## config.mk

```make
export PLATFORM = ihp-sg13g2
export DESIGN_NAME = pwm_demod
export DESIGN_NICKNAME = d
export VERILOG_FILES = /design/src/rtl/pwm_demod.sv
export SDC_FILE = /design/constraint.sdc
export NUM_CORES = 1
export LEC_CHECK = 0
export BUFFER_PORTS_ARGS = -buffer_cell sg13g2_buf_4
export CORE_MARGIN = 20
export CORE_UTILIZATION = 60
export DETAILED_ROUTE_END_ITERATION = 10
export PLACE_DENSITY = 0.81
export SLEW_MARGIN = 20
export SYNTH_ARGS = -nofsm -noshare
export SYNTH_HDL_FRONTEND = slang
export SYNTH_SLANG_ARGS = --single-unit
```

## constraint.sdc

```tcl
create_clock -name clk -period 4.7 [get_ports clk]
set_input_delay 0.47 -clock clk [delete_from_list [all_inputs] [get_ports clk]]
set_output_delay 0.47 -clock clk [all_outputs]
set_load 0.01 [all_outputs]
```

## src/rtl/pwm_demod.sv

```systemverilog
// PWM byte receiver: classifies each bit period by its high time against 5*b,
// assembles LSB-first bytes and writes them to a downstream FIFO.
module pwm_demod #(
    parameter int BITS_PER_DC = 22,
    parameter int BIT_POS_MAX = 8,
    parameter int SYNC_STAGES = 2
) (
    input  logic                   clk,
    input  logic                   reset,
    input  logic                   PWM_IN,
    input  logic [BITS_PER_DC-1:0] base_counter,
    output logic [7:0]             fifo_dout,
    output logic                   fifo_WE,
    input  logic                   fifo_full,
    output logic                   rx_active,
    output logic                   frame_err,
    output logic                   ovf_err
);

    localparam int CW = BITS_PER_DC + 5;
    localparam int PW = (BIT_POS_MAX > 1) ? $clog2(BIT_POS_MAX) : 1;

    localparam logic [1:0] IDLE  = 2'd0;
    localparam logic [1:0] HIGH  = 2'd1;
    localparam logic [1:0] LOW   = 2'd2;
    localparam logic [1:0] STUCK = 2'd3;

    localparam logic [PW-1:0] LAST_POS = PW'(BIT_POS_MAX - 1);
    localparam logic [CW-1:0] CNT_MAX  = '1;
    localparam logic [CW-1:0] CNT_ONE  = CW'(1);

    logic [SYNC_STAGES-1:0] sync_q;
    logic                   s_d_q;
    logic                   s;
    logic                   rise;
    logic                   fall;

    logic [CW-1:0] b_ext;
    logic [CW-1:0] thr;
    logic [CW-1:0] per;
    logic [CW-1:0] tmo;

    logic [1:0]    state_q, state_d;
    logic [PW-1:0] bit_pos_q, bit_pos_d;
    logic [7:0]    shreg_q, shreg_d;
    logic [CW-1:0] hi_cnt_q, hi_cnt_d;
    logic [CW-1:0] lo_cnt_q, lo_cnt_d;
    logic [7:0]    dout_q, dout_d;
    logic          we_q, we_d;
    logic          ferr_q, ferr_d;
    logic          ovf_q, ovf_d;

    function automatic logic [CW-1:0] satInc(input logic [CW-1:0] v);
        return (v == CNT_MAX) ? v : v + CNT_ONE;
    endfunction

    // Synchronizer and edge flop preset high so a line already low at reset
    // only produces a fall, which IDLE ignores.
    always_ff @(posedge clk or posedge reset) begin
        if (reset) begin
            sync_q <= '1;
            s_d_q  <= 1'b1;
        end else begin
            sync_q <= {sync_q[SYNC_STAGES-2:0], PWM_IN};
            s_d_q  <= sync_q[SYNC_STAGES-1];
        end
    end

    assign s    = sync_q[SYNC_STAGES-1];
    assign rise = s & ~s_d_q;
    assign fall = ~s & s_d_q;

    assign b_ext = {5'b0, base_counter};
    assign thr   = (b_ext << 2) + b_ext;
    assign per   = (b_ext << 3) + (b_ext << 1);
    assign tmo   = per << 1;

    always_comb begin
        state_d   = state_q;
        bit_pos_d = bit_pos_q;
        shreg_d   = shreg_q;
        hi_cnt_d  = hi_cnt_q;
        lo_cnt_d  = lo_cnt_q;
        dout_d    = dout_q;
        we_d      = 1'b0;
        ferr_d    = 1'b0;
        ovf_d     = 1'b0;

        case (state_q)
            IDLE: begin
                if (base_counter != '0 && rise) begin
                    hi_cnt_d  = CNT_ONE;
                    bit_pos_d = '0;
                    state_d   = HIGH;
                end
            end
            HIGH: begin
                if (hi_cnt_q > per) begin
                    ferr_d    = 1'b1;
                    bit_pos_d = '0;
                    state_d   = STUCK;
                end else if (fall) begin
                    shreg_d[bit_pos_q] = (hi_cnt_q >= thr);
                    if (bit_pos_q == LAST_POS) begin
                        if (!fifo_full) begin
                            we_d   = 1'b1;
                            dout_d = shreg_d;
                        end else begin
                            ovf_d = 1'b1;
                        end
                        bit_pos_d = '0;
                    end else begin
                        bit_pos_d = bit_pos_q + PW'(1);
                    end
                    lo_cnt_d = CNT_ONE;
                    state_d  = LOW;
                end else if (s) begin
                    hi_cnt_d = satInc(hi_cnt_q);
                end
            end
            LOW: begin
                // A rise here is the next bit, possibly bit 0 of the next byte.
                if (rise) begin
                    hi_cnt_d = CNT_ONE;
                    state_d  = HIGH;
                end else if (lo_cnt_q > tmo) begin
                    ferr_d    = (bit_pos_q != '0);
                    bit_pos_d = '0;
                    state_d   = IDLE;
                end else if (!s) begin
                    lo_cnt_d = satInc(lo_cnt_q);
                end
            end
            STUCK: begin
                if (fall) begin
                    lo_cnt_d  = CNT_ONE;
                    bit_pos_d = '0;
                    state_d   = LOW;
                end
            end
            default: state_d = IDLE;
        endcase
    end

    always_ff @(posedge clk or posedge reset) begin
        if (reset) begin
            state_q   <= IDLE;
            bit_pos_q <= '0;
            shreg_q   <= '0;
            hi_cnt_q  <= '0;
            lo_cnt_q  <= '0;
            dout_q    <= '0;
            we_q      <= 1'b0;
            ferr_q    <= 1'b0;
            ovf_q     <= 1'b0;
        end else begin
            state_q   <= state_d;
            bit_pos_q <= bit_pos_d;
            shreg_q   <= shreg_d;
            hi_cnt_q  <= hi_cnt_d;
            lo_cnt_q  <= lo_cnt_d;
            dout_q    <= dout_d;
            we_q      <= we_d;
            ferr_q    <= ferr_d;
            ovf_q     <= ovf_d;
        end
    end

    assign fifo_dout = dout_q;
    assign fifo_WE   = we_q;
    assign frame_err = ferr_q;
    assign ovf_err   = ovf_q;
    assign rx_active = (state_q == HIGH) || (state_q == LOW);

endmodule

```

Word-level counts from Yosys, hierarchy flattened
Index checks and enable logic that the tools add are counted.
{"block": "word_totals", "elab_cells": 106, "out_inout_bits": 12, "regBits": 81, "in_bits": 26}
{"block": "op_classes", "n_reduce_logical": 14, "n_mux": 45, "magnitude_cmp": 5, "n_bitwise": 6, "n_eq_ne": 20, "addsub": 5}
{"operator": "$mux W27", "n": 12}
{"operator": "$pmux W27 S3", "n": 2}
{"operator": "$add A27 B1 Y27 const B", "n": 2}
{"operator": "$eq A27 B27 Y1 const B", "n": 2}
{"operator": "$ge A27 B25 Y1", "n": 1}
{"operator": "$gt A27 B26 Y1", "n": 1}
{"operator": "$gt A27 B27 Y1", "n": 1}
{"operator": "$add A25 B23 Y26", "n": 1}
{"operator": "$add A24 B22 Y25", "n": 1}
{"operator": "$ne A2 B2 Y1 const B", "n": 12}
{"operator": "$reduce_bool A22 Y1", "n": 1}
{"operator": "$mux W3", "n": 7}
{"operator": "$mux W1", "n": 14}
{"operator": "$pmux W3 S4", "n": 1}
{"operator": "$mux W2", "n": 5}
{"operator": "$reduce_and A5 Y1", "n": 2}
{"operator": "$reduce_bool A3 Y1", "n": 3}
{"operator": "$bwmux W8", "n": 1}
{"operator": "$pmux W2 S4", "n": 1}
{"operator": "$reduce_and A7 Y1", "n": 1}
{"operator": "$ne A3 B3 Y1 const B", "n": 2}
{"operator": "$reduce_and A6 Y1", "n": 1}
{"operator": "$eq A2 B2 Y1 const B", "n": 2}
{"operator": "$lt A3 B4 Y1 const B", "n": 1}
{"operator": "other kinds (13)", "n": 18}

Longest topological paths before layout
{"block": "depth", "ltp_word": 6, "ltp_mapped": 22, "depth_no_buf": 14}

Worst setup path after synthesis
No wires, ideal clock.
{"block": "synth_path", "path_type": "input-to-reg", "startpoint": "input port base_counter[2]", "endpoint": "register shreg_q[1]", "path_stages": 18, "t_required_ps": 4578, "setup_ps": 122, "path_slack_ps": 1700, "n_path_buf": 4, "t_arrival_ps": 2878, "path_cell_list": "buf_8 -> o21ai_1 -> or2_1 -> a221oi_1 -> buf_4 -> nor4_2 -> o21ai_1 -> a221oi_1 -> xnor2_1 -> xor2_1 -> nand4_1 -> nand4_1 -> o21ai_1 -> buf_8 -> nand2_2 -> buf_4 -> nor4_1 -> mux2_1"}
{"block": "synth_between", "elab_chain_len": 4, "word_cells_on_any_way": 7, "classes_between": "add/sub: 2; order compare: 2; mux: 1; bitwise: 1; reduce/logical: 1"}
{"item": "from (decl)", "line_no": "11", "source": "input logic [BITS_PER_DC-1:0] base_counter,"}
{"item": "$add A25 B23 Y26", "line_no": "75", "source": "assign per = (b_ext << 3) + (b_ext << 1);"}
{"item": "$gt A27 B26 Y1", "line_no": "98", "source": "if (hi_cnt_q > per) begin"}
{"item": "$not A1 Y1 (no line)"}
{"item": "$reduce_and A3 Y1 (no line)"}
{"item": "to (signal assigned)", "line_no": "159", "source": "shreg_q <= shreg_d;"}
{"item": "to (decl)", "line_no": "45", "source": "logic [7:0] shreg_q, shreg_d;"}
Parallel ways exist; a longest one is shown, timed or not.
A chain may end at the register's enable or synchronous reset.

Worst setup path in the final report
{"block": "layout_path", "startpoint": "input port base_counter[1]", "endpoint": "register dout_q[0], in the netlist fifo_dout[0]"}
{"block": "layout_between", "elab_chain_len": 4, "word_cells_on_any_way": 7, "classes_between": "add/sub: 2; order compare: 2; mux: 1; bitwise: 1; reduce/logical: 1"}
{"item": "$add A25 B23 Y26", "line_no": "75"}
{"item": "$gt A27 B26 Y1", "line_no": "98"}
{"item": "$not A1 Y1 (no line)"}
{"item": "$reduce_and A5 Y1 (no line)"}
{"item": "to (signal assigned)", "line_no": "162", "source": "dout_q <= dout_d;"}
{"item": "to (decl)", "line_no": "48", "source": "logic [7:0] dout_q, dout_d;"}
Parallel ways exist; a longest one is shown, timed or not.

==> results.md <==
- The net total in the final layout is 1362.
- The first global-routing pass estimated 54.2 mm of wire.
- In this run the worst path has a maximum fanout of 8.
- The wire-length estimate of the detail-placed layout is 26.3 mm.
- For this design the ratio of total power to cell area is 158 nW/um^2.
- The detail route stage leaves a number of antenna-violating nets equal to 0.
- The number of DRC violations after detailed-routing iteration 0 is 798.
- The number of diodes is 0.
- Detailed routing placed a total of 1.76 mm of wire on Metal4.
- The clock tree from TritonCTS is done.
- At the pin with the least slew margin, the transition time is 592 ps.
- The number of tapcells is 0.
- For this run, design rule violations remaining after detail routing come to 0.
- The number of global-route vias before repair is 9067.
- Setup violations remaining at the end of the flow were counted as 0.
- The insertion delay of the later-clocked pin in the worst-skew pair is 300 ps.
- The sequential group share of total power is 43.9%.
- The fraction of final layout cells sized beyond drive strength 1 is 4.27%.
- The Yosys warning count is 1.
- The final worst-path setup slack is 856 ps.
- The total routed wire length on the Metal2 layer is 16.6 mm.
- The part of the total power dissipated in combinational logic is 28.6%.
- The required time at the endpoint of the critical path is 4880 ps.
- The initial cell density of the core is 61.7%.
- The flow ran to the end, but the final reports show violations.
- The number of unique standard cell types used by synthesis is 32.
- Dividing the detail-routed wire length by the instance count gives 24.7 um.
- The shortest period the worst path allows is 3840 ps.
- The floorplan has 42 rows.
- Summed over all nets, the switching power comes to 0.771 mW.
- The floorplan step set the die height to 203 um.
- After synthesis, the largest area contributor takes up 24.6% of total cell area.
- Max-cap violations in this run came to 0.
- The Metal2 capacity usage during global routing is 26.5%.
- TritonCTS created 17 clock buffers.
- The final wirelength is 33.0 mm.
- The number of search-and-repair iterations in the first detailed-routing pass is 5.
- In this run the static leakage power is 650 nW.
- Among all flip-flop cells after synthesis, the most frequent one is sg13g2_dfrbpq_1.
- The internal power consumption is 1.85 mW.
- Global routing consumed, on the Metal3 layer, 16.7% of the routing resources.
- VDD sags by at most 3.20 mV.
- Clock tree synthesis found a total of 80 sinks.
- Once the clock tree was built, the setup fixing pass inserted 0 buffers.
- The average instance area after synthesis is 11.9 um^2.
- The share of the cycle needed by the critical path after routing is 81.8%.
- The region available for standard cell placement spans 25800 um^2.
- The class of the tightest hold or removal check is reg2reg.
- The maximum clock frequency is 260 MHz.
- The max-fanout violation count is 1.
- Of the total power, the clock network draws 27.5%.
- The maximum buffer depth of the clock tree is 2.
- For the final database, setup skew stands at 15.9 ps.
- The mapped netlist covers 16000 um^2.
- The global-route total usage across every layer is 10.5%.
- CTS placed an instance of sg13g2_buf_8 at the clock tree root.
- By area the synthesized netlist is led by sg13g2_dfrbpq_1, sg13g2_o21ai_1, sg13g2_a21oi_1.
- The routed layout has 9420 vias.
- The clock-pin slew on the worst setup and hold paths is 30 ps.
- After synthesis the netlist holds a flip-flop and latch count of 80.
- The number of antenna violations at the first check in global routing came to 0.
- The synthesized instance count is 1340.
- Counting the fill cells in the layout gives 1407.
- The critical path launch point type is an input port.
- The number of nets in the synthesized netlist is 1366.
- The layout-stage area growth over the synthesis result is 4.17%.
- The number of max-slew violations in the final report is 0.
- From left edge to right edge, the die measures 203 um.
- The global routing stage identified its most utilized layer as Metal2.
- The quantity of I/O buffers inserted on ports is 37.
- STA puts the critical path data arrival time at 4020 ps.
- For this design the top-level I/O count stands at 38.
- After synthesis, flip-flops and latches occupy 24.6% of the total area.
- The checks that failed: fanout limit.
- The count of endpoints failing hold in the final timing report is 0.
- Summed over all nets, wire length on Metal3 after detailed routing comes to 14.6 mm.
- The commonest cells after synthesis are sg13g2_o21ai_1, sg13g2_buf_1, sg13g2_a21oi_1, sg13g2_nor2_1, sg13g2_nand2_1.
- In this run, post-CTS repair resized a total of 0 instances.
- The kind of capture point of the worst setup path is a flop.
- For this run, global-route usage on Metal4 was measured as 0.0319%.
- The H-tree depth is 4.
- The biggest area contributor in the post-synthesis netlist is sg13g2_dfrbpq_1.
- At the end of the flow the core is filled with cells to 64.3%.
- The worst slew slack as a fraction of its limit is 76.4%.
- OpenSTA, run right after detailed placement, puts the worst setup slack at 609 ps.
- The largest net degree at the start of global routing is 17.
- Of the total power, the share spent switching nets is 29.4%.
- The total overflow left after global routing is 0.
- The most common cell in the netlist is sg13g2_o21ai_1.
- The detail-routed via count per cell is 7.06.
- The critical path class is in2reg.
- The final weighted congestion of routability-driven global placement is 0.512.
- Setup repair after global routing left no endpoint under its margin.
- The number of hold buffers added after CTS was 0.
- The total negative slack is 0 ps.
- The floorplan step defined a die boundary enclosing 41200 um^2.
-- state kept, by name (all words and copies together) (netlist names) --
signal,cells
bit_pos_q,3
shreg_q,7
frame_err,1
sync_q,2
fifo_WE,1
state_q,2
s_d_q,1
ovf_err,1
fifo_dout,8
hi_cnt_q,27
lo_cnt_q,27
-- cell usage in the layout (no fill, tap or decap), types with 53 or more instances in the layout --
cell type	instances
sg13g2_a21oi_1	111
sg13g2_and2_1	62
sg13g2_buf_1	91
sg13g2_dfrbpq_1	80
sg13g2_inv_1	77
sg13g2_nand2_1	102
sg13g2_nand3_1	58
sg13g2_nor2_1	108
sg13g2_nor3_1	53
sg13g2_o21ai_1	143
-- path summary, 6_finish.rpt --
kind	start	slack, ps	endpoint	cells past startpoint
min in group asynchronous	reset	610	fifo_dout[7]	3
min	sync_q[0]	190	sync_q[1]	0
max in group asynchronous	reset	3200	lo_cnt_q[17]	7
min reg2reg	sync_q[0]	190	sync_q[1]	0
max reg2reg	hi_cnt_q[3]	1740	fifo_dout[0]	14
max	base_counter[1]	860	fifo_dout[0]	16
-- critical path: stages --
cell and delay [ps]:
sg13g2_buf_4 80, sg13g2_buf_1 140, sg13g2_o21ai_1 180, sg13g2_or2_1 150, sg13g2_a221oi_1 370, sg13g2_nor4_2 170, sg13g2_o21ai_1 260, sg13g2_a221oi_1 160
sg13g2_xnor2_1 330, sg13g2_xor2_1 200, sg13g2_nand4_1 100, sg13g2_nand4_1 160, sg13g2_o21ai_1 420, sg13g2_nand2_2 250, sg13g2_or4_1 400, sg13g2_mux2_1 190
-- metrics by stage --
step	std cells	instance area (um^2)	hold WS, ps	power (mW)
5_1_grt	1334	16600	201	2.75
3_3_place_gp	1317	15900	184	1.87
6_report	1334	16600	191	2.62
2_1_floorplan	1340	16000	184	1.74
3_5_place_dp	1317	15900	184	1.89
4_1_cts	1334	16600	192	2.62
-- cell type report --
type	instances	area [um^2]	area share, %
Clock buffer	17	749	4.51
Sequential cell	80	3920	23.6
Inverter	77	419	2.52
Timing Repair Buffer	128	1200	7.21
Multi-Input combinational cell	1032	10300	62.2
-- logic make-up (layout without fill, tap and decap cells) --
| group | after synthesis | after routing | share of synthesized area, % |
|---|---|---|---|
| multiplexers | 30 | 30 | 3.41 |
| flip-flops | 80 | 80 | 24.6 |
| XOR/XNOR | 43 | 43 | 3.91 |
| AO/OA/AOI/OAI | 384 | 384 | 24.7 |
| AND/OR/NAND/NOR | 575 | 575 | 32.7 |
| buffers and inverters | 228 | 222 | 10.7 |
-- power by group through the flow --
stage	Combinational (mW)	Sequential (mW)	Clock, mW
global placement	0.715	1.16	0
CTS	0.737	1.15	0.731
detailed placement	0.733	1.16	0
floorplan	0.644	1.09	0
finish	0.750	1.15	0.722
global route	0.830	1.16	0.758
-- metal layers --
metal,part of all wire (%),vias to the layer above
Metal2,50,4338
Metal3,44,346
Metal1,-,4731
Metal5,0.12,-
Metal4,5.3,5
(Power assumes the default switching activity.)
